Note: the PDK is modified. The flow below ran on IHP SG13G2 with a modified .lib file, in which the cells' delays, pin capacitances and power were randomly rescaled. The results are therefore not those of the original IHP SG13G2. The other PDK files (.lef, .gds, wire RC) are unchanged.

===== src/rtl/bpu.sv =====
// Bimodal branch predictor: PHT of 2-bit counters; define BPU_GSHARE_EN to XOR a global history into the index.
// Latency: one cycle from request to registered prediction; an update bypasses into a same-cycle lookup.
// Backpressure: bpu_stall_in freezes the output registers; PHT updates are always applied.
module bpu #(
    parameter int DATA_WIDTH = 32,
    parameter int IDX_BITS   = 6
) (
    input  logic                  clk_in,
    input  logic                  rst_in,
    input  logic                  bpu_req_valid_in,
    input  logic [DATA_WIDTH-1:0] bpu_pc_in,
    input  logic                  bpu_stall_in,
    input  logic                  bpu_upd_valid_in,
    input  logic [IDX_BITS-1:0]   bpu_upd_idx_in,
    input  logic                  bpu_upd_taken_in,
    output logic                  bpu_valid_out,
    output logic                  bpu_prediction_out,
    output logic [IDX_BITS-1:0]   bpu_idx_out
);

    localparam int ENTRIES = 1 << IDX_BITS;

    logic [1:0]          pht [ENTRIES];
    logic [IDX_BITS-1:0] pc_idx;
    logic [IDX_BITS-1:0] lkp_idx;
    logic [1:0]          upd_cnt;
    logic [1:0]          upd_next;
    logic [1:0]          lkp_cnt;
    logic                lkp_pred;
    logic                unused_pc_bits;

    // Word-aligned PC: the low two bits and the bits above the index never matter.
    assign pc_idx         = bpu_pc_in[IDX_BITS+1:2];
    assign unused_pc_bits = ^{bpu_pc_in[DATA_WIDTH-1:IDX_BITS+2], bpu_pc_in[1:0]};

`ifdef BPU_GSHARE_EN
    logic [IDX_BITS-1:0] ghr;

    assign lkp_idx = pc_idx ^ ghr;

    // Lookups see the history before this cycle's update shifts in.
    always_ff @(posedge clk_in) begin
        if (!rst_in) begin
            ghr <= '0;
        end else if (bpu_upd_valid_in) begin
            ghr <= {ghr[IDX_BITS-2:0], bpu_upd_taken_in};
        end
    end
`else
    assign lkp_idx = pc_idx;
`endif

    always_comb begin
        upd_cnt  = pht[bpu_upd_idx_in];
        upd_next = upd_cnt;
        if (bpu_upd_taken_in) begin
            if (upd_cnt != 2'b11) begin
                upd_next = upd_cnt + 2'b01;
            end
        end else if (upd_cnt != 2'b00) begin
            upd_next = upd_cnt - 2'b01;
        end

        // Bypass the counter being written this cycle so the lookup sees its new value.
        lkp_cnt = pht[lkp_idx];
        if (bpu_upd_valid_in && (bpu_upd_idx_in == lkp_idx)) begin
            lkp_cnt = upd_next;
        end
        lkp_pred = bpu_req_valid_in & lkp_cnt[1];
    end

    always_ff @(posedge clk_in) begin
        if (!rst_in) begin
            for (int i = 0; i < ENTRIES; i++) begin
                pht[i] <= 2'b01;
            end
        end else if (bpu_upd_valid_in) begin
            pht[bpu_upd_idx_in] <= upd_next;
        end
    end

    always_ff @(posedge clk_in) begin
        if (!rst_in) begin
            bpu_valid_out      <= 1'b0;
            bpu_prediction_out <= 1'b0;
            bpu_idx_out        <= '0;
        end else if (!bpu_stall_in) begin
            bpu_valid_out      <= bpu_req_valid_in;
            bpu_prediction_out <= lkp_pred;
            bpu_idx_out        <= lkp_idx;
        end
    end

endmodule


===== config.mk =====
export PLATFORM = ihp-sg13g2
export DESIGN_NAME = bpu
export DESIGN_NICKNAME = d
export VERILOG_FILES = /design/src/rtl/bpu.sv
export SDC_FILE = /design/constraint.sdc
export NUM_CORES = 1
export LEC_CHECK = 0
export BUFFER_PORTS_ARGS = -buffer_cell sg13g2_buf_2
export CAP_MARGIN = 25
export CORE_MARGIN = 25
export CORE_UTILIZATION = 45
export CTS_CLUSTER_SIZE = 7
export DETAILED_ROUTE_END_ITERATION = 6
export GPL_ROUTABILITY_DRIVEN = 0
export HOLD_SLACK_MARGIN = 0.06
export LIB_FILES = /design/modified/sg13g2_stdcell_typ_1p20V_25C.lib
export PLACE_DENSITY = 0.64
export SETUP_SLACK_MARGIN = 0.2
export SLEW_MARGIN = 25
export SYNTH_ARGS = -nofsm -noshare
export SYNTH_HDL_FRONTEND = slang
export SYNTH_SLANG_ARGS = --single-unit

===== constraint.sdc =====
create_clock -name clk_in -period 5.88 [get_ports clk_in]
set_input_delay 0.882 -clock clk_in [delete_from_list [all_inputs] [get_ports clk_in]]
set_output_delay 0.882 -clock clk_in [all_outputs]
set_load 0.05 [all_outputs]

===== ihp-sg13g2_excerpts/config.mk =====
# From ihp-sg13g2/config.mk (excerpt)
# The design's config.mk overrides what is set with ?=.
export DONT_USE_CELLS += \
sg13g2_lgcp_1 \
sg13g2_sighold \
sg13g2_slgcp_1 \
sg13g2_dfrbp_2
export MIN_ROUTING_LAYER    ?= Metal2
export MAX_ROUTING_LAYER    ?= Metal5

===== ihp-sg13g2_excerpts/tech.lef =====
# From ihp-sg13g2/lef/sg13g2_tech.lef (excerpt)
LAYER Metal1
  TYPE ROUTING ;
  DIRECTION HORIZONTAL ;
  PITCH 0.42 ;
  WIDTH 0.16 ;
END Metal1
LAYER Metal2
  TYPE ROUTING ;
  DIRECTION VERTICAL ;
  PITCH 0.48 ;
  WIDTH 0.20 ;
END Metal2
LAYER Metal3
  TYPE ROUTING ;
  DIRECTION HORIZONTAL ;
  PITCH 0.42 ;
  WIDTH 0.20 ;
END Metal3
LAYER Metal4
  TYPE ROUTING ;
  DIRECTION VERTICAL ;
  PITCH 0.48 ;
  WIDTH 0.20 ;
END Metal4
LAYER Metal5
  TYPE ROUTING ;
  DIRECTION HORIZONTAL ;
  PITCH 0.42 ;
  WIDTH 0.20 ;
END Metal5
# From ihp-sg13g2/lef/sg13g2_stdcell.lef (excerpt)
SITE CoreSite
  CLASS CORE ;
  SIZE 0.48 BY 3.78 ;
END CoreSite

===== ihp-sg13g2_excerpts/setRC.tcl =====
# From ihp-sg13g2/setRC.tcl (excerpt)
# Resistance in kohm and capacitance in pF, per um of wire. Final timing uses extracted values instead.
set_layer_rc -layer Metal2 -resistance 2.53519E-03 -capacitance 1.69121E-04
set_layer_rc -layer Metal3 -resistance 1.54329E-03 -capacitance 1.82832E-04
set_layer_rc -layer Metal4 -resistance 6.31424E-04 -capacitance 1.66454E-04
set_layer_rc -layer Metal5 -resistance 6.84051E-04 -capacitance 8.57431E-05
set_wire_rc -signal -resistance 2.07259E-03 -capacitance 1.73072E-04
set_wire_rc -clock -resistance 2.48603E-03 -capacitance 1.44812E-04

===== ihp-sg13g2_excerpts/modified/cells.lib =====
/* Modified .lib (not the original IHP SG13G2 values) */
/* Excerpt of the modified library that the flow read. It holds, for a selection of cell families,
   the type with the most instances after synthesis (run 1). It also covers part of the worst setup
   path after synthesis (run 1). Some of that path's arcs have their delay table, with only the
   index points near the path's slews and loads. Of an arc's conditions, only those that set its
   delay on the path are kept. The other tables are samples, cut to their first index points.
   Everything else is left out. */
/* /design/modified/sg13g2_stdcell_typ_1p20V_25C.lib (modified) */
library (sg13g2_stdcell_typ_1p20V_25C) {
  delay_model : table_lookup;
  capacitive_load_unit (1,pf);
  leakage_power_unit : "1pW";
  time_unit : "1ns";
  voltage_unit : "1V";
  input_threshold_pct_fall : 50;
  input_threshold_pct_rise : 50;
  nom_voltage : 1.2;
  output_threshold_pct_fall : 50;
  output_threshold_pct_rise : 50;
  slew_lower_threshold_pct_fall : 20;
  slew_lower_threshold_pct_rise : 20;
  slew_upper_threshold_pct_fall : 80;
  slew_upper_threshold_pct_rise : 80;
  power_lut_template (POWER_7x7ds1) {
    variable_1 : input_transition_time;
    variable_2 : total_output_net_capacitance;
  }
  lu_table_template (TIMING_DELAY_7x7ds1) {
    variable_1 : input_net_transition;
    variable_2 : total_output_net_capacitance;
  }
  power_lut_template (passive_POWER_7x1ds1) {
    variable_1 : input_transition_time;
  }
  cell (sg13g2_a21oi_1) {
    area : 9.072;
    cell_leakage_power : 99.595;
    pin (Y) {
      direction : "output";
      function : "!((A1*A2)+B1)";
      max_capacitance : 0.3;
      timing () {
        related_pin : "A1";
        timing_sense : negative_unate;
        timing_type : combinational;
        cell_rise (TIMING_DELAY_7x7ds1) {
          index_1 ("0.0186, 0.0966");
          index_2 ("0.001, 0.0234, 0.039");
          values ( \
            "0.0520703, 0.19836, 0.298297", \
            "0.0806391, 0.23439, 0.334797" \
          );
        }
      }
    }
    pin (A1) {
      direction : "input";
      capacitance : 0.00370712;
    }
    pin (A2) {
      direction : "input";
      capacitance : 0.00375087;
    }
    pin (B1) {
      direction : "input";
      capacitance : 0.0035403;
    }
  }
  cell (sg13g2_and2_1) {
    area : 9.072;
    cell_leakage_power : 97.7031;
    pin (X) {
      direction : "output";
      function : "(A*B)";
      max_capacitance : 0.3;
      timing () {
        related_pin : "A";
        timing_sense : positive_unate;
        timing_type : combinational;
        cell_rise (TIMING_DELAY_7x7ds1) {
          index_1 ("0.0186, 0.0966");
          index_2 ("0.001, 0.0234, 0.039");
          values ( \
            "0.116021, 0.236394, 0.312874", \
            "0.172353, 0.294429, 0.370776" \
          );
        }
      }
    }
    pin (A) {
      direction : "input";
      capacitance : 0.00294937;
    }
    pin (B) {
      direction : "input";
      capacitance : 0.0029419;
    }
  }
  cell (sg13g2_buf_1) {
    area : 7.2576;
    cell_leakage_power : 116.936;
    pin (X) {
      direction : "output";
      function : "A";
      max_capacitance : 0.3;
    }
    pin (A) {
      direction : "input";
      capacitance : 0.00203705;
    }
  }
  cell (sg13g2_buf_8) {
    area : 23.5872;
    pin (X) {
      direction : "output";
      function : "A";
      max_capacitance : 2.4;
      timing () {
        related_pin : "A";
        timing_sense : positive_unate;
        timing_type : combinational;
        cell_rise (TIMING_DELAY_7x7ds1) {
          index_1 ("0.0186, 0.0966, 0.174");
          index_2 ("0.001, 0.1872");
          values ( \
            "0.0569878, 0.131285", \
            "0.0955521, 0.171049", \
            "0.120642, 0.198141" \
          );
        }
      }
    }
    pin (A) {
      direction : "input";
      capacitance : 0.0077092;
    }
  }
  cell (sg13g2_dfrbpq_1) {
    area : 48.9888;
    cell_leakage_power : 617.724;
    pin (Q) {
      direction : "output";
      function : "IQ";
      max_capacitance : 0.3;
      timing () {
        related_pin : "CLK";
        timing_sense : non_unate;
        timing_type : rising_edge;
        cell_rise (TIMING_DELAY_7x7ds1) {
          index_1 ("0.0186, 0.0966, 0.174");
          index_2 ("0.001, 0.0234, 0.039");
          values ( \
            "0.27042, 0.383292, 0.458229", \
            "0.335418, 0.449284, 0.524422", \
            "0.379825, 0.493482, 0.568601" \
          );
        }
      }
    }
    pin (CLK) {
      direction : "input";
      capacitance : 0.00246502;
      internal_power () {
        rise_power (passive_POWER_7x1ds1) {
          index_1 ("0.0186, 0.0966, 0.174");
          values ( \
            "0.0180063, 0.0173766, 0.0174196" \
          );
        }
      }
    }
    pin (D) {
      direction : "input";
      capacitance : 0.00126346;
    }
    pin (RESET_B) {
      direction : "input";
      capacitance : 0.00452713;
    }
    ff (IQ,IQN) {
      clear : "RESET_B'";
      clocked_on : "CLK";
      next_state : "D";
    }
  }
  cell (sg13g2_inv_2) {
    area : 7.2576;
    cell_leakage_power : 134.773;
    pin (Y) {
      direction : "output";
      function : "!(A)";
      max_capacitance : 0.6;
      timing () {
        related_pin : "A";
        timing_sense : negative_unate;
        timing_type : combinational;
        cell_rise (TIMING_DELAY_7x7ds1) {
          index_1 ("0.0186, 0.0966");
          index_2 ("0.001, 0.0468");
          values ( \
            "0.0307567, 0.145", \
            "0.0579012, 0.217952" \
          );
        }
      }
    }
    pin (A) {
      direction : "input";
      capacitance : 0.00692335;
    }
  }
  cell (sg13g2_mux2_1) {
    area : 18.144;
    cell_leakage_power : 330.094;
    pin (X) {
      direction : "output";
      function : "(!S*A0)+(S*A1)";
      max_capacitance : 0.3;
      timing () {
        related_pin : "S";
        timing_sense : negative_unate;
        timing_type : combinational;
        when : "(A0 * !A1)";
        cell_fall (TIMING_DELAY_7x7ds1) {
          index_1 ("0.0186, 0.0966, 0.174");
          index_2 ("0.001, 0.0234");
          values ( \
            "0.127518, 0.188309", \
            "0.158233, 0.218957", \
            "0.177805, 0.238421" \
          );
        }
      }
      internal_power () {
        related_pin : "S";
        rise_power (POWER_7x7ds1) {
          index_1 ("0.0186, 0.0966, 0.174");
          index_2 ("0.001, 0.0234, 0.039");
          values ( \
            "0.0183351, 0.0191039, 0.0191594", \
            "0.0181506, 0.0188804, 0.0189984", \
            "0.0180875, 0.0186744, 0.0187988" \
          );
        }
      }
    }
    pin (A0) {
      direction : "input";
      capacitance : 0.00350349;
    }
    pin (A1) {
      direction : "input";
      capacitance : 0.00363461;
    }
    pin (S) {
      direction : "input";
      capacitance : 0.00636339;
    }
  }
  cell (sg13g2_nand2_1) {
    area : 7.2576;
    cell_leakage_power : 86.1203;
    pin (Y) {
      direction : "output";
      function : "!(A*B)";
      max_capacitance : 0.3;
      internal_power () {
        related_pin : "B";
        rise_power (POWER_7x7ds1) {
          index_1 ("0.0186, 0.0966, 0.174");
          index_2 ("0.001, 0.0234");
          values ( \
            "0.00232096, 0.00249651", \
            "0.00213945, 0.00233454", \
            "0.00227787, 0.00226116" \
          );
        }
      }
    }
    pin (A) {
      direction : "input";
      capacitance : 0.00279935;
    }
    pin (B) {
      direction : "input";
      capacitance : 0.00288878;
    }
  }
  cell (sg13g2_nand3_1) {
    area : 9.072;
    pin (Y) {
      direction : "output";
      function : "!(A*B*C)";
      max_capacitance : 0.3;
      timing () {
        related_pin : "C";
        timing_sense : negative_unate;
        timing_type : combinational;
        cell_fall (TIMING_DELAY_7x7ds1) {
          index_1 ("0.174, 0.3294");
          index_2 ("0.001, 0.0234");
          values ( \
            "0.130855, 0.32774", \
            "0.161456, 0.387012" \
          );
        }
      }
    }
    pin (A) {
      direction : "input";
      capacitance : 0.00279338;
    }
    pin (B) {
      direction : "input";
      capacitance : 0.00291921;
    }
    pin (C) {
      direction : "input";
      capacitance : 0.00288979;
    }
  }
  cell (sg13g2_nor2_1) {
    area : 7.2576;
    cell_leakage_power : 87.0697;
    pin (Y) {
      direction : "output";
      function : "!(A+B)";
      max_capacitance : 0.3;
      timing () {
        related_pin : "A";
        timing_sense : negative_unate;
        timing_type : combinational;
        cell_rise (TIMING_DELAY_7x7ds1) {
          index_1 ("0.0186, 0.0966");
          index_2 ("0.001, 0.0234");
          values ( \
            "0.0696335, 0.287042", \
            "0.108914, 0.338706" \
          );
        }
      }
    }
    pin (A) {
      direction : "input";
      capacitance : 0.00328393;
    }
    pin (B) {
      direction : "input";
      capacitance : 0.00315258;
    }
  }
  cell (sg13g2_o21ai_1) {
    area : 9.072;
    cell_leakage_power : 126.64;
    pin (Y) {
      direction : "output";
      function : "!((A1+A2)*B1)";
      max_capacitance : 0.3;
      timing () {
        related_pin : "A1";
        timing_sense : negative_unate;
        timing_type : combinational;
        cell_fall (TIMING_DELAY_7x7ds1) {
          index_1 ("0.0186, 0.0966, 0.174");
          index_2 ("0.001, 0.0234, 0.039");
          values ( \
            "0.0546844, 0.166833, 0.243193", \
            "0.0863904, 0.208335, 0.285247", \
            "0.106065, 0.243432, 0.323383" \
          );
        }
      }
    }
    pin (A1) {
      direction : "input";
      capacitance : 0.00343898;
    }
    pin (A2) {
      direction : "input";
      capacitance : 0.00340741;
    }
    pin (B1) {
      direction : "input";
      capacitance : 0.00327382;
    }
  }
  cell (sg13g2_or2_1) {
    area : 9.072;
    cell_leakage_power : 122.938;
    pin (X) {
      direction : "output";
      function : "(A+B)";
      max_capacitance : 0.3;
      timing () {
        related_pin : "A";
        timing_sense : positive_unate;
        timing_type : combinational;
        cell_rise (TIMING_DELAY_7x7ds1) {
          index_1 ("0.0186, 0.0966, 0.174");
          index_2 ("0.001, 0.0234, 0.039");
          values ( \
            "0.0851137, 0.184735, 0.250319", \
            "0.141231, 0.241642, 0.307306", \
            "0.17742, 0.279145, 0.344747" \
          );
        }
      }
    }
    pin (A) {
      direction : "input";
      capacitance : 0.00306125;
    }
    pin (B) {
      direction : "input";
      capacitance : 0.00284843;
    }
  }
  cell (sg13g2_tiehi) {
    area : 7.2576;
    cell_leakage_power : 80.1312;
    pin (L_HI) {
      direction : "output";
      function : "1";
    }
  }
  cell (sg13g2_xnor2_1) {
    area : 14.5152;
    cell_leakage_power : 157.761;
    pin (Y) {
      direction : "output";
      function : "!(A^B)";
      max_capacitance : 0.3;
      timing () {
        related_pin : "A";
        timing_sense : non_unate;
        timing_type : combinational;
        cell_rise (TIMING_DELAY_7x7ds1) {
          index_1 ("0.0186, 0.0966, 0.174");
          index_2 ("0.001, 0.0234, 0.039");
          values ( \
            "0.0723468, 0.247932, 0.367542", \
            "0.108977, 0.290715, 0.410809", \
            "0.131733, 0.327668, 0.448799" \
          );
        }
      }
    }
    pin (A) {
      direction : "input";
      capacitance : 0.00539692;
    }
    pin (B) {
      direction : "input";
      capacitance : 0.00488478;
    }
  }
}

Results with the modified .lib:
Word level (Yosys, flattened, before mapping)
Memories as Yosys holds them, arrays and structs flattened.
Cells that the tools add are included.
{"block": "classes", "add_sub_neg": 2, "n_eq_ne": 2, "n_mux": 11, "n_bitwise": 1, "reduce_logical": 3}
{"cell": "$mux 2", "n": 5}
{"cell": "$eq 6x6->1", "n": 1}
{"cell": "$mux 6", "n": 1}
{"cell": "$mux 1", "n": 5}
{"cell": "$add 2x1->2 const B", "n": 1}
{"cell": "$ne 2x2->1 const B", "n": 1}
{"cell": "$reduce_bool 2->1", "n": 1}
{"cell": "$reduce_or 2->1", "n": 1}
{"cell": "$sub 2x1->2 const B", "n": 1}
{"cell": "$and 1x1->1", "n": 1}
{"cell": "$logic_and 1x1->1", "n": 1}
{"block": "word_totals", "register_bits": 8, "ramBits": 128, "in_bits": 44, "out_inout_bits": 8, "mem_count": 1}
{"name": "pht", "depth": 64, "word_bits": 2, "read_ports": 2, "rd_clocked_by_memory_dff": 0, "write_ports": 64, "line": "23", "rtl": "logic [1:0] pht [ENTRIES];"}

Logic depth before layout (Yosys ltp)
Gate-level depths: netlist (run 1).
An unclocked memory read counts as a cell.
{"block": "logic_depth", "word_depth": 6, "mapped_depth": 14, "mapped_depth_nobuf": 8}

Worst setup path after synthesis (run 1)
OpenSTA, ideal clock, no wires.
{"block": "synth_path", "kind": "input to register", "startpoint": "input port bpu_upd_idx_in[0]", "endpoint": "memory pht[27][0]", "t_arrival_ns": 2.519, "setup_slack_ns": 3.140, "stages": 12, "path_buffers": 5, "cell_sequence": "buf_8 -> buf_8 -> buf_4 -> mux2_1 -> a221oi_1 -> o21ai_1 -> a221oi_1 -> nand3_1 -> a21o_1 -> buf_4 -> buf_8 -> a21oi_1"}
{"element": "start, declared", "line": "14", "rtl": "input logic [IDX_BITS-1:0] bpu_upd_idx_in,"}
{"element": "end, declared", "line": "23"}

The excerpt's cells in the synthesized netlist (run 1)
{"cell_type": "dfrbpq_1", "n": 136, "area_um2": 6662.5}
{"cell_type": "nand2_1", "n": 91, "area_um2": 660.4}
{"cell_type": "nand3_1", "n": 71, "area_um2": 644.1}
{"cell_type": "o21ai_1", "n": 70, "area_um2": 635.0}
{"cell_type": "a21oi_1", "n": 63, "area_um2": 571.5}
{"cell_type": "nor2_1", "n": 52, "area_um2": 377.4}
{"cell_type": "mux2_1", "n": 42, "area_um2": 762.0}
{"cell_type": "buf_1", "n": 41, "area_um2": 297.6}
{"cell_type": "buf_8", "n": 14, "area_um2": 330.2}
{"cell_type": "and2_1", "n": 12, "area_um2": 108.9}
{"cell_type": "or2_1", "n": 5, "area_um2": 45.4}
{"cell_type": "xnor2_1", "n": 3, "area_um2": 43.5}
{"cell_type": "inv_2", "n": 2, "area_um2": 14.5}
{"cell_type": "tiehi", "n": 1, "area_um2": 7.3}
{"cell_type": "types not in the excerpt (23)", "n": 211, "area_um2": 3521.1}
{"cell_type": "total", "n": 814, "area_um2": 14681.4}

Cell delays on the worst setup path before layout (run 1)
OpenSTA, ideal clock, no wires.
{"block": "synth_launch", "kind": "input to register", "input_arrival_ns": 0.8820}
{"cell_type": "buf_8", "pins": "A->X", "edges": "rise->rise", "input_slew_ns": 0.0000, "fanout": 3, "load_pF": 0.0182, "cell_delay_ns": 0.0546, "t_out_ns": 0.9366}
{"cell_type": "buf_8", "pins": "A->X", "edges": "rise->rise", "input_slew_ns": 0.0222, "fanout": 10, "load_pF": 0.0811, "cell_delay_ns": 0.0907, "t_out_ns": 1.0273}
{"cell_type": "buf_4", "pins": "A->X", "edges": "rise->rise", "input_slew_ns": 0.0543, "fanout": 10, "load_pF": 0.0644, "cell_delay_ns": 0.1449, "t_out_ns": 1.1722}
{"cell_type": "mux2_1", "pins": "S->X", "edges": "rise->fall", "input_slew_ns": 0.0815, "fanout": 1, "load_pF": 0.0036, "cell_delay_ns": 0.1594, "t_out_ns": 1.3316}
{"cell_type": "a221oi_1", "pins": "B1->Y", "edges": "fall->rise", "input_slew_ns": 0.0347, "fanout": 1, "load_pF": 0.0035, "cell_delay_ns": 0.1373, "t_out_ns": 1.4689}
{"cell_type": "o21ai_1", "pins": "A1->Y", "edges": "rise->fall", "input_slew_ns": 0.1313, "fanout": 1, "load_pF": 0.0036, "cell_delay_ns": 0.1104, "t_out_ns": 1.5793}
{"cell_type": "a221oi_1", "pins": "A2->Y", "edges": "fall->rise", "input_slew_ns": 0.0633, "fanout": 4, "load_pF": 0.0136, "cell_delay_ns": 0.2763, "t_out_ns": 1.8556}
{"cell_type": "nand3_1", "pins": "C->Y", "edges": "rise->fall", "input_slew_ns": 0.2633, "fanout": 2, "load_pF": 0.0108, "cell_delay_ns": 0.2414, "t_out_ns": 2.0971}
{"cell_type": "a21o_1", "pins": "A2->X", "edges": "fall->fall", "input_slew_ns": 0.1720, "fanout": 1, "load_pF": 0.0032, "cell_delay_ns": 0.1770, "t_out_ns": 2.2741}
{"cell_type": "buf_4", "pins": "A->X", "edges": "fall->fall", "input_slew_ns": 0.0335, "fanout": 6, "load_pF": 0.0378, "cell_delay_ns": 0.0970, "t_out_ns": 2.3712}
{"cell_type": "buf_8", "pins": "A->X", "edges": "fall->fall", "input_slew_ns": 0.0444, "fanout": 10, "load_pF": 0.0374, "cell_delay_ns": 0.0900, "t_out_ns": 2.4611}
{"cell_type": "a21oi_1", "pins": "A1->Y", "edges": "fall->rise", "input_slew_ns": 0.0309, "fanout": 1, "load_pF": 0.0012, "cell_delay_ns": 0.0582, "t_out_ns": 2.5194}
{"block": "synth_capture", "t_arrival_ns": 2.5194, "required_ns": 5.6593, "setup_slack_ns": 3.1400}

Results with the modified .lib:
==> results by group, run 1 <==
Clocking
  – Maximum clock path buffer count: 3
  – Skew-Pair Late Insertion Delay: between 0.3 and 0.4 ns
  – Root buf cell: buf_8
  – CTS H-Tree Depth: 5
  – Clock Pin Slew Worst Setup and Hold Paths: 0.02 ns
  – Clock Sinks: 136
  – CTS Buf Count: between 40 and 50
  – Post-CTS resize count: 0
  – CTS tree: built
  – Setup bufs post-CTS: 0
  – Post-CTS Hold Fix Bufs: 0

Placed design
  – Placement-stage cell area: 15300 sq um
  – Place WS: about 1.5 ns
  – Cells after DPL: about 980
  – Hpwl dp: 22600 um
  – I/O Buffers: 25

Status
  – Failing checks: max-fanout violations
  – Status: finished with violations

Drt
  – DR vias/cell: between 6 and 7
  – Average wire per standard cell: 29.3 um
  – Post-Route WL: 30400 um
  – Routed Antenna Nets: 0
  – Total number of vias: ~6600
  – Number of DRC markers in iteration 0: around 430
  – Initial DRT Pass Iterations: 5
  – DRC Markers: 0

STA
  – Worst slew margin: roughly three fifths
  – Final Hold Viols: 0
  – Fmax: 249 MHz
  – Max-slew violation count: 0
  – RSZ-0062 raised after global routing: false
  – Max-fanout violation count: 1
  – Setup TNS: 0 ns
  – Worst hold slack: approximately 0.49 ns
  – Fin crit share: between 60% and 70%
  – Period minus WS final: 4.01 ns
  – Worst slew pin tran: 0.961 ns
  – Final count of negative-setup-slack endpoints: 0
  – Clock skew: 0.0183 ns
  – Final worst setup slack: between 1.5 and 2 ns

Setup path
  – Crit-path max FO: 8
  – Critical path capture point type: flop
  – R2R cell count: 11
  – Worst path arrival time: about 4.1 ns
  – WS Path Type: input port to flop
  – Critical path launch point type: input port
  – Data required time at the worst endpoint: approximately 6.0 ns

Logic synthesis
  – Post-synth top area share: 45.4%
  – Synth cell types: 37
  – Synth Cell Area: 14700 sq um
  – Top cells by area, synth: dfrbpq_1, mux4_1, mux2_1
  – Yosys warns: 1
  – Most frequent cell after synthesis: dfrbpq_1
  – Sequential element share of the synthesized area: between 40% and 50%
  – Main synth FF type: dfrbpq_1
  – Synth cell count leaders: dfrbpq_1, nand2_1, nand3_1, o21ai_1, a21oi_1
  – Cell taking the most area after synthesis: dfrbpq_1
  – Cells after Synth: 814
  – Yosys reg bits: roughly 140
  – Synthesized area per cell: about 18 sq um

Global route
  – Vias in the first global route: 6712
  – Initial antenna violation count: 0
  – Total gr overflow: 0
  – Largest net degree at the start of global routing: 17
  – First-pass GRT wire length: 46900 um
  – Gr usage total: 7.61%

Run
  – MaxCap Viol Count: 0

Floorplan
  – Die area: approximately 53000 sq um
  – Starting Density: between 40% and 50%
  – Placeable Area: 32000 sq um
  – Tap Cells: 0
  – Die width: between 200 and 250 um
  – Row cnt: between 40 and 50
  – Top Ports: 52
  – Die height: roughly 230 um

Power
  – Total Power: between 3 and 4 mW
  – Pleak: about 1400 nW
  – Worst vdd ir: approximately 5 mV
  – Pwr Density: 223 nW/um^2

Layout
  – Layout Utilization: 52.8%
  – P&R area growth vs syn: 15.0%
  – Post-Layout Cell Count: between 1000 and 1500
  – ANT cells: 0
  – Final net count: 1076
  – Final Instance Area: ~17000 sq um
  – Layout cell share with drive strength beyond 1: under 10%

Hold path
  – Worst hold path type: flop to flop
  – Min-Delay Path Depth: 2
==> layout make-up <==
type                    instances  area [sq um]
fillers                      1773         15100
multi-input cells             598          6810
flip-flops and latches        136          6660
clock buffers                  57          1580
tie cells                     136           987
repair buffers                107           822
inverters                       4          25.4
==> sequential cells by signal, summed over array words and instances (netlist names) <==
register	count
bpu_valid_out	1
bpu_idx_out	6
pht	128
bpu_prediction_out	1
==> cell usage in the layout (no fill, tap or decap) <==
| cell type | synthesis | routed |
|---|---|---|
| a21o_1 | 5 | 5 |
| a21oi_1 | 63 | 63 |
| a21oi_2 | 2 | 2 |
| a221oi_1 | 7 | 7 |
| a22oi_1 | 18 | 18 |
| and2_1 | 12 | 12 |
| and3_1 | 4 | 4 |
| buf_1 | 41 | 82 |
| buf_16 | 9 | 16 |
| buf_2 | 4 | 33 |
| buf_8 | 14 | 33 |
| dfrbpq_1 | 136 | 136 |
| inv_1 | 2 | 2 |
| inv_2 | 2 | 2 |
| mux2_1 | 42 | 42 |
| mux4_1 | 36 | 36 |
| nand2_1 | 91 | 91 |
| nand2_2 | 1 | 1 |
| nand2b_1 | 35 | 35 |
| nand3_1 | 71 | 71 |
| nand3b_1 | 6 | 6 |
| nand4_1 | 4 | 4 |
| nor2_1 | 52 | 52 |
| nor2_2 | 3 | 3 |
| nor2b_1 | 13 | 13 |
| nor2b_2 | 1 | 1 |
| nor3_1 | 46 | 46 |
| nor3_2 | 2 | 2 |
| nor4_1 | 1 | 1 |
| nor4_2 | 1 | 1 |
| o21ai_1 | 70 | 70 |
| or2_1 | 5 | 5 |
| or4_1 | 1 | 1 |
| tiehi | 1 | 136 |
| xnor2_1 | 3 | 3 |
| xor2_1 | 3 | 3 |
==> layer usage <==
metal	global-route usage (%)	up-vias	wire length, um
Metal4	0.0724	2	1310
Metal2	18.5	3042	15300
Metal5	0	-	8
Metal3	12.5	177	13800
Metal1	-	3362	-
==> critical path, stage by stage <==
cell	delay (ns)
buf_2	0.09
buf_1	0.21
buf_1	0.27
buf_1	0.25
nor2b_1	0.71
a22oi_1	0.18
a21o_1	0.19
a21oi_1	0.13
nor4_2	0.16
nand3_1	0.13
a21oi_2	0.22
buf_1	0.22
buf_1	0.18
buf_1	0.17
o21ai_1	0.13
==> cells by family after synthesis <==
kind of cell / after synthesis / synth area share, %
muxes: 78 / 14.5
other: 1 / 0.0494
DFF: 136 / 45.4
and+or+nand+nor: 349 / 20.4
xor gates and xnor gates: 6 / 0.593
buffers and inverters: 79 / 8.17
AOI/OAI and AO/OA: 165 / 10.9
==> report_power, final <==
| part | switching [mW] | total, mW | internal [mW] |
|---|---|---|---|
| registers | 0.00253 | 1.96 | 1.95 |
| clock network | 0.316 | 1.61 | 1.30 |
| logic | 0.102 | 0.203 | 0.101 |
==> final timing paths <==
path | from | end | slack (ns)
worst max-delay path | bpu_upd_idx_in[2] | pht[61][1] | 1.87
worst min-delay path | bpu_idx_out[2] | bpu_idx_out[2] | 0.49
worst max register to register | pht[28][1] | pht[61][1] | 2.85
worst min register to register | bpu_idx_out[2] | bpu_idx_out[2] | 0.49
Note: power is estimated with default switching activity, not from simulation.
==> inputs of run 2 (changes only) <==
- ABC_AREA: default -> 1
- PLACE_DENSITY: 0.64 -> 0.67
- clock period: 5.88 -> 3.45 ns (I/O delays scaled with it)
Results with the modified .lib:
==> run 2 against run 1 <==
Against the previous run:
- the flow still finishes with violations (max-fanout violations)
- sequential share of layout area shrank 0.84 points
- utilization grew 1.4 points
- clock skew grew 0.0055 ns
- routed wire length grew 13%
- largest power group unchanged
- critical endpoint is now pht[2][1]
- first-iteration DRC count grew 34%
- via count grew 19%
==> results by group, run 2 <==
Drt
  – Average wire per standard cell: 25.5 um (-13%)
  – Number of DRC markers in iteration 0: 575 (+34%)
  – Routed Antenna Nets: 0 (unchanged)
  – Total number of vias: 7827 (+19%)
  – DR vias/cell: 5.82 (-8.2%)
  – Initial DRT Pass Iterations: 5 (unchanged)
  – Post-Route WL: 34300 um (+13%)
  – DRC Markers: 0 (unchanged)

Setup path
  – Cell family with most CP delay: simple AND/OR/NAND/NOR gates
  – Crit-path max FO: 8 (unchanged)
  – Crit-path most repeated cell: nand2_1
  – WS Path Type: input port to flop
  – Critical path launch point type: input port
  – R2r startpoint: pht[55][1]
  – Critical path capture point type: flop
  – Reg2Reg Setup Slack: 1.02 ns (-1.83 ns)
  – Crit path depth: 18 (+3)
  – CP peak stage delay: 0.23 ns (-0.48 ns)
  – Critical Path Slowest Stage Cell: inv_2
  – CP Cell Sequence: buf_2, buf_1, inv_4, nand3_1, inv_2, nand2_1, o21ai_1, nor2_1, nand2_1, nand2_1, nand2_1, nor2_1, nand2_1, nand2_2, and2_1, buf_1, buf_1, o21ai_1
  – R2R cell count: 13 (+2)
  – FF-to-FF End: pht[2][1]
  – Worst path arrival time: 3.16 ns (-0.97 ns)
  – Data required time at the worst endpoint: 3.59 ns (-2.41 ns)
  – Worst Path Buf+Inv: 6 (-1)

Clocking
  – Post-CTS Hold Fix Bufs: 0 (unchanged)
  – Post-CTS resize count: 0 (unchanged)
  – Skew-Pair Late Insertion Delay: 0.38 ns (about the same)
  – Clock Pin Slew Worst Setup and Hold Paths: 0.03 ns (about the same)
  – Root buf cell: buf_8
  – Maximum clock path buffer count: 3 (unchanged)
  – Setup bufs post-CTS: 0 (unchanged)
  – CTS tree: built
  – CTS Buf Count: 49 (unchanged)
  – CTS H-Tree Depth: 5 (unchanged)
  – Clock Sinks: 136 (unchanged)

Layout
  – Largest register FFs: 128 (unchanged)
  – Layout cell share with drive strength beyond 1: 8.25% (-0.80 points)
  – P&R area growth vs syn: 18.8%
  – Biggest register: pht
  – Post-Layout Cell Count: 1345 (+30%)
  – Filler cells: 1887 (+6.4%)
  – Biggest regs: pht x128, bpu_idx_out x6
  – ANT cells: 0 (unchanged)
  – Most common cell after layout, fill and taps aside: inv_1
  – Final Instance Area: 17300 sq um (+2.2%)
  – Most frequent cells in the layout: inv_1, nand2_1, nor2_1, o21ai_1
  – Final net count: 1383 (+29%)

Floorplan
  – Top Ports: 52 (unchanged)
  – Placeable Area: 31800 sq um (-0.53%)
  – Die width: 230 um (-0.41%)
  – Row cnt: 47 (unchanged)
  – Die height: 230 um (-0.41%)
  – Die area: 52800 sq um (-0.81%)
  – Tap Cells: 0 (unchanged)
  – Starting Density: 45.7% (-0.23 points)

Global route
  – Gr usage total: 8.80% (+1.2 points)
  – First-pass GRT wire length: 51800 um (+10%)
  – Vias in the first global route: 7544 (+12%)
  – Initial antenna violation count: 0 (unchanged)
  – Largest net degree at the start of global routing: 17 (unchanged)
  – Total gr overflow: 0 (unchanged)

Logic synthesis
  – Synth cell types: 27 (-27%)
  – Main synth FF type: dfrbpq_1
  – Post-synth top area share: 45.9% (+0.48 points)
  – Most frequent cell after synthesis: inv_1
  – Top cells by area, synth: dfrbpq_1, o21ai_1, nand2_1
  – Cell taking the most area after synthesis: dfrbpq_1
  – Yosys reg bits: 136 (unchanged)
  – Synth cell count leaders: inv_1, nand2_1, nor2_1, o21ai_1, dfrbpq_1
  – Synth Cell Area: 14500 sq um (-1.0%)
  – Synthesized area per cell: 13.2 sq um (-27%)
  – Cells after Synth: 1103 (+36%)
  – Yosys warns: 1 (unchanged)
  – Sequential element share of the synthesized area: 45.9% (+0.48 points)

Placed design
  – I/O Buffers: 25 (unchanged)
  – Hpwl dp: 26200 um (+16%)
  – Cells after DPL: 1288 (+31%)
  – Placement-stage cell area: 15700 sq um (+2.4%)

STA
  – Worst slew pin tran: 0.576 ns (-0.385 ns)
  – Clock skew: 0.0238 ns (+0.00551 ns)
  – Worst slew margin: 77.0% (+15 points)
  – Final Hold Viols: 0 (unchanged)
  – Period minus WS final: 3.03 ns
  – Fin crit share: 87.7%
  – Max-fanout violation count: 1 (unchanged)
  – RSZ-0062 raised after global routing: false
  – Final count of negative-setup-slack endpoints: 0 (unchanged)
  – Max-slew violation count: 0 (unchanged)
  – Setup TNS: 0 ns (unchanged)
  – Fmax: ~330 MHz

Power
  – Pleak: 1290 nW (-6.8%)
  – Switching Share: 11.7% (+0.50 points)
  – NetSw: 744 uW (+77%)
  – Clock Power Share: 43.0% (+0.3 points)
  – Sequential power share: 52.3% (+0.4 points)
  – Gate power share: 4.8% (-0.6 points)
  – Pwr Density: 370 nW/um^2 (+66%)
  – Cell Int Power: 5.64 mW (+68%)
  – Worst vdd ir: 8.87 mV (+82%)

Hold path
  – Worst hold path type: input port to flop
  – Worst Min Path Start: bpu_stall_in
  – Min-Delay Path Depth: 3 (+1)
  – Worst-case hold path end point: bpu_prediction_out

Run
  – MaxCap Viol Count: 0 (unchanged)

Status
  – Status: finished with violations
  – Failing checks: max-fanout violations
-- run 2: worst max-delay path by stage --
stage | start | end
3_5_place_dp | bpu_upd_idx_in[1] | pht[6][1]
2_1_floorplan | bpu_upd_idx_in[0] | pht[48][1]
3_3_place_gp | bpu_upd_idx_in[1] | pht[0][1]
5_1_grt | bpu_upd_idx_in[1] | pht[25][1]
4_1_cts | bpu_upd_idx_in[1] | pht[6][1]
6_report | bpu_upd_idx_in[1] | pht[2][1]
-- run 2: metrics by stage --
step	worst slack, ns	hold slack, ns	util (%)	total power [mW]
after global routing	0.222	0.326	54.2	6.52
after floorplan	1.14	0.447	-	3.59
after global placement	0.126	0.466	49.3	3.66
after detailed placement	0.138	0.482	49.3	3.66
after CTS	0.511	0.380	54.2	6.40
final	0.424	0.386	54.2	6.38
-- run 2: layout make-up --
class	count	area, sq um	share of cell area, %
multi-input cells	704	6010	34.9
clock buffers	57	1580	9.14
flip-flops and latches	136	6660	38.6
inverters	196	1100	6.38
tie cells	136	987	5.72
repair buffers	116	913	5.29
-- run 2: logic make-up (layout without fill, tap and decap cells) --
| family | count (synthesis) | in the layout | synth area share [%] |
|---|---|---|---|
| AO/OA/AOI/OAI | 258 | 258 | 17.1 |
| XOR/XNOR | 4 | 4 | 0.400 |
| buffers and inverters | 262 | 369 | 12.7 |
| flip-flops | 136 | 136 | 45.9 |
| other | 1 | 136 | 0.0500 |
| AND/OR/NAND/NOR | 442 | 442 | 23.9 |
-- run 2: power groups by stage --
| stage | Clock, mW | Combinational, mW | Sequential [mW] |
|---|---|---|---|
| floorplan | 0 | 0.222 | 3.37 |
| global placement | 0 | 0.294 | 3.36 |
| detailed placement | 0 | 0.296 | 3.36 |
| CTS | 2.77 | 0.298 | 3.34 |
| global route | 2.86 | 0.331 | 3.34 |
| finish | 2.74 | 0.303 | 3.34 |
-- run 2: metal layers --
| layer | vias to the layer above | part of all wire, % | track usage [%] | wire length [um] |
|---|---|---|---|---|
| Metal1 | 4007 | - | - | - |
| Metal2 | 3454 | 46 | 20.9 | 15700 |
| Metal3 | 362 | 46 | 14.4 | 15700 |
| Metal4 | 4 | 8.2 | 0.595 | 2820 |
| Metal5 | - | 0.11 | 0 | 39 |
-- run 2: worst min-delay path, delay by kind of cell --
family                 cells  cell delay, ns
buffers and inverters      1            0.07
AND/OR/NAND/NOR            1            0.05
AO/OA/AOI/OAI              1            0.06
==> inputs of run 3 (changes only) <==
- CTS_BUF_LIST: default -> sg13g2_buf_8
Results with the modified .lib:
==> run 3 against run 2 <==
Against the previous run:
- the run still ends with max-fanout violations unresolved
- sequential share of layout area up 0.85 points
- critical endpoint unchanged
- clock power fell by 23%
- utilization shrank 1.2 points
- routed wire length shrank 0.10%
- worst hold slack improved by 0.073 ns
- maximum frequency shrank 0.60%
- first-iteration DRC count decreased by 1.9%
- die area did not move
- count of clock-buffer cells in the layout decreased by 8
- register-to-register slack hardly changed
- non-clock buffer count unchanged
- worst setup slack worse by 0.018 ns
==> results by group, run 3 (synthesis results as in run 2) <==
Hold path
  – Worst hold path type: input port to flop
  – Worst-case hold path end point: bpu_prediction_out
  – Min-Delay Path Depth: 3 (unchanged)
  – Worst Min Path Start: bpu_stall_in

Clocking
  – CTS H-Tree Depth: 5 (unchanged)
  – CTS Buf Count: 49 (unchanged)
  – Root buf cell: buf_8
  – Clock Sinks: 136 (unchanged)
  – Clock Pin Slew Worst Setup and Hold Paths: 0.03 ns (about the same)
  – Post-CTS Hold Fix Bufs: 0 (unchanged)
  – Maximum clock path buffer count: 3 (unchanged)
  – CTS tree: built
  – Skew-Pair Late Insertion Delay: 0.31 ns (-0.07 ns)

Power
  – Pwr Density: 341 nW/um^2 (-7.9%)
  – Cell Int Power: 5.05 mW (-10%)
  – Switching Share: 12.1% (+0.44 points)
  – Pleak: 1310 nW (+1.4%)
  – Clock Power Share: 36.7% (-6.3 points)
  – Worst vdd ir: 6.40 mV (-28%)
  – Gate power share: 5.3% (+0.5 points)
  – NetSw: 696 uW (-6.5%)
  – Sequential power share: 58.0% (+5.7 points)

Global route
  – Metal4 Resource Use GR: 0.653% (+0.059 points)
  – Layer carrying the most global-route usage: Metal2
  – Gr usage total: 8.76% (-0.035 points)
  – Metal3 Use GR: 14.3% (-0.11 points)
  – Vias in the first global route: 7555 (+0.15%)
  – Total gr overflow: 0 (unchanged)
  – Initial antenna violation count: 0 (unchanged)
  – Largest net degree at the start of global routing: 17 (unchanged)
  – First-pass GRT wire length: 51600 um (-0.26%)
  – GR Layer Usage Metal2: 20.8% (-0.084 points)

STA
  – Final count of negative-setup-slack endpoints: 0 (unchanged)
  – Worst hold slack: 0.460 ns (+0.0733 ns)
  – Final worst setup slack: 0.406 ns (-0.0181 ns)
  – Final Hold Viols: 0 (unchanged)
  – Setup TNS: 0 ns (unchanged)
  – RSZ-0062 raised after global routing: false
  – Max-fanout violation count: 1 (unchanged)
  – Period minus WS final: 3.04 ns (+0.0181 ns)
  – Fmax: 329 MHz (-0.60%)
  – Worst slew pin tran: 0.499 ns (-0.0768 ns)
  – Clock skew: 0.00967 ns (-0.0142 ns)
  – Max-slew violation count: 0 (unchanged)
  – Fin crit share: 88.2% (+0.53 points)
  – Worst slew margin: 80.1% (+3.1 points)

Status
  – Failing checks: max-fanout violations
  – Status: finished with violations

Setup path
  – R2r startpoint: pht[55][1]
  – Cell family with most CP delay: simple AND/OR/NAND/NOR gates
  – FF-to-FF End: pht[2][1]
  – Worst Path Buf+Inv: 6 (unchanged)
  – CP peak stage delay: 0.23 ns (about the same)
  – Crit-path most repeated cell: nand2_1
  – Critical path launch point type: input port
  – Data required time at the worst endpoint: 3.53 ns (-0.06 ns)
  – Worst path arrival time: 3.12 ns (-0.04 ns)
  – CP Cell Sequence: buf_2, buf_1, inv_4, nand3_1, inv_4, nand2_1, o21ai_1, nor2_1, nand2_1, nand2_1, nand2_1, nor2_1, nand2_1, nand2_2, and2_1, buf_1, buf_1, o21ai_1
  – WS Path Type: input port to flop
  – Critical Path Slowest Stage Cell: buf_1
  – Reg2Reg Setup Slack: 1.02 ns (about the same)
  – R2R cell count: 13 (unchanged)
  – Crit-path max FO: 8 (unchanged)
  – Critical path capture point type: flop

Layout
  – Most common cell after layout, fill and taps aside: inv_1
  – Largest register FFs: 128 (unchanged)
  – Biggest regs: pht x128, bpu_idx_out x6
  – Biggest register: pht
  – Most frequent cells in the layout: inv_1, nand2_1, nor2_1, o21ai_1
  – P&R area growth vs syn: 16.2%
  – Layout cell share with drive strength beyond 1: 7.73% (-0.52 points)
  – Final net count: 1383 (unchanged)
  – Area of the multi-input gates: 6010 sq um (unchanged)
  – Register area: 6660 sq um (unchanged)
  – Filler cells: 1919 (+1.7%)
  – Post-Layout Cell Count: 1345 (unchanged)
  – ANT cells: 0 (unchanged)

Drt
  – DRC Markers: 0 (unchanged)
  – Initial DRT Pass Iterations: 6 (+1)
  – Average wire per standard cell: 25.5 um (-0.10%)
  – Routed Antenna Nets: 0 (unchanged)
  – Total number of vias: 7850 (+0.29%)
  – DR vias/cell: 5.84 (+0.29%)
  – Post-Route WL: 34300 um (-0.10%)
  – Number of DRC markers in iteration 0: 564 (-1.9%)

Floorplan
  – Row cnt: 47 (unchanged)
  – Tap Cells: 0 (unchanged)
  – Starting Density: 45.7% (unchanged)
  – Die height: 230 um (unchanged)
  – Die area: 52800 sq um (unchanged)
  – Die width: 230 um (unchanged)
  – Top Ports: 52 (unchanged)
  – Placeable Area: 31800 sq um (unchanged)

Placed design
  – Cells after DPL: 1288 (unchanged)
  – Place WS: 0.138 ns (unchanged)
  – I/O Buffers: 25 (unchanged)
  – Hpwl dp: 26200 um (unchanged)

Run
  – MaxCap Viol Count: 0 (unchanged)
[run 3: power groups by stage]
stage	Sequential, mW	Clock (mW)	Combinational, mW
CTS	3.34	2.13	0.297
global placement	3.36	0	0.294
detailed placement	3.36	0	0.296
floorplan	3.37	0	0.222
finish	3.34	2.11	0.303
global route	3.34	2.20	0.331
[run 3: worst max-delay path by stage]
stage	start	end	slack [ns]	cells past startpoint
2_1_floorplan	bpu_upd_idx_in[0]	pht[48][1]	1.14	18
3_3_place_gp	bpu_upd_idx_in[1]	pht[0][1]	0.13	17
3_5_place_dp	bpu_upd_idx_in[1]	pht[6][1]	0.14	17
4_1_cts	bpu_upd_idx_in[1]	pht[6][1]	0.45	17
5_1_grt	bpu_upd_idx_in[1]	pht[25][1]	0.23	17
6_report	bpu_upd_idx_in[1]	pht[2][1]	0.41	18
[run 3: cell type report]
type	instances	area share, %
Inverter	196	6.54
Tie cell	136	5.85
Timing Repair Buffer	116	5.42
Clock buffer	49	6.85
Sequential cell	136	39.5
Multi-Input combinational cell	704	35.6
Clock inverter	8	0.258
[run 3: worst min-delay path, delay by kind of cell]
kind / cells / cell delay [ns]
buffers and inverters: 1 / 0.07
AND/OR/NAND/NOR: 1 / 0.05
AO/OA/AOI/OAI: 1 / 0.06
[run 3: metrics by stage]
step	util [%]	power [mW]	area, sq um
after global placement	49.3	3.66	15700
after floorplan	-	3.59	15500
after detailed placement	49.3	3.66	15700
final	53.1	5.75	16900
after global routing	53.1	5.87	16900
after CTS	53.1	5.76	16900
[run 3: routing by layer]
metal   share of wire (%)  wire [um]
Metal5              0.055         19
Metal4                8.4       2870
Metal3                 46      15700
Metal2                 46      15700
[run 3: what timing repair did]
item / 4_1_cts / 5_1_grt
setup buffers: 0 / 0
endpoints found under the setup margin: 0 / 6
resized for setup: 0 / 2
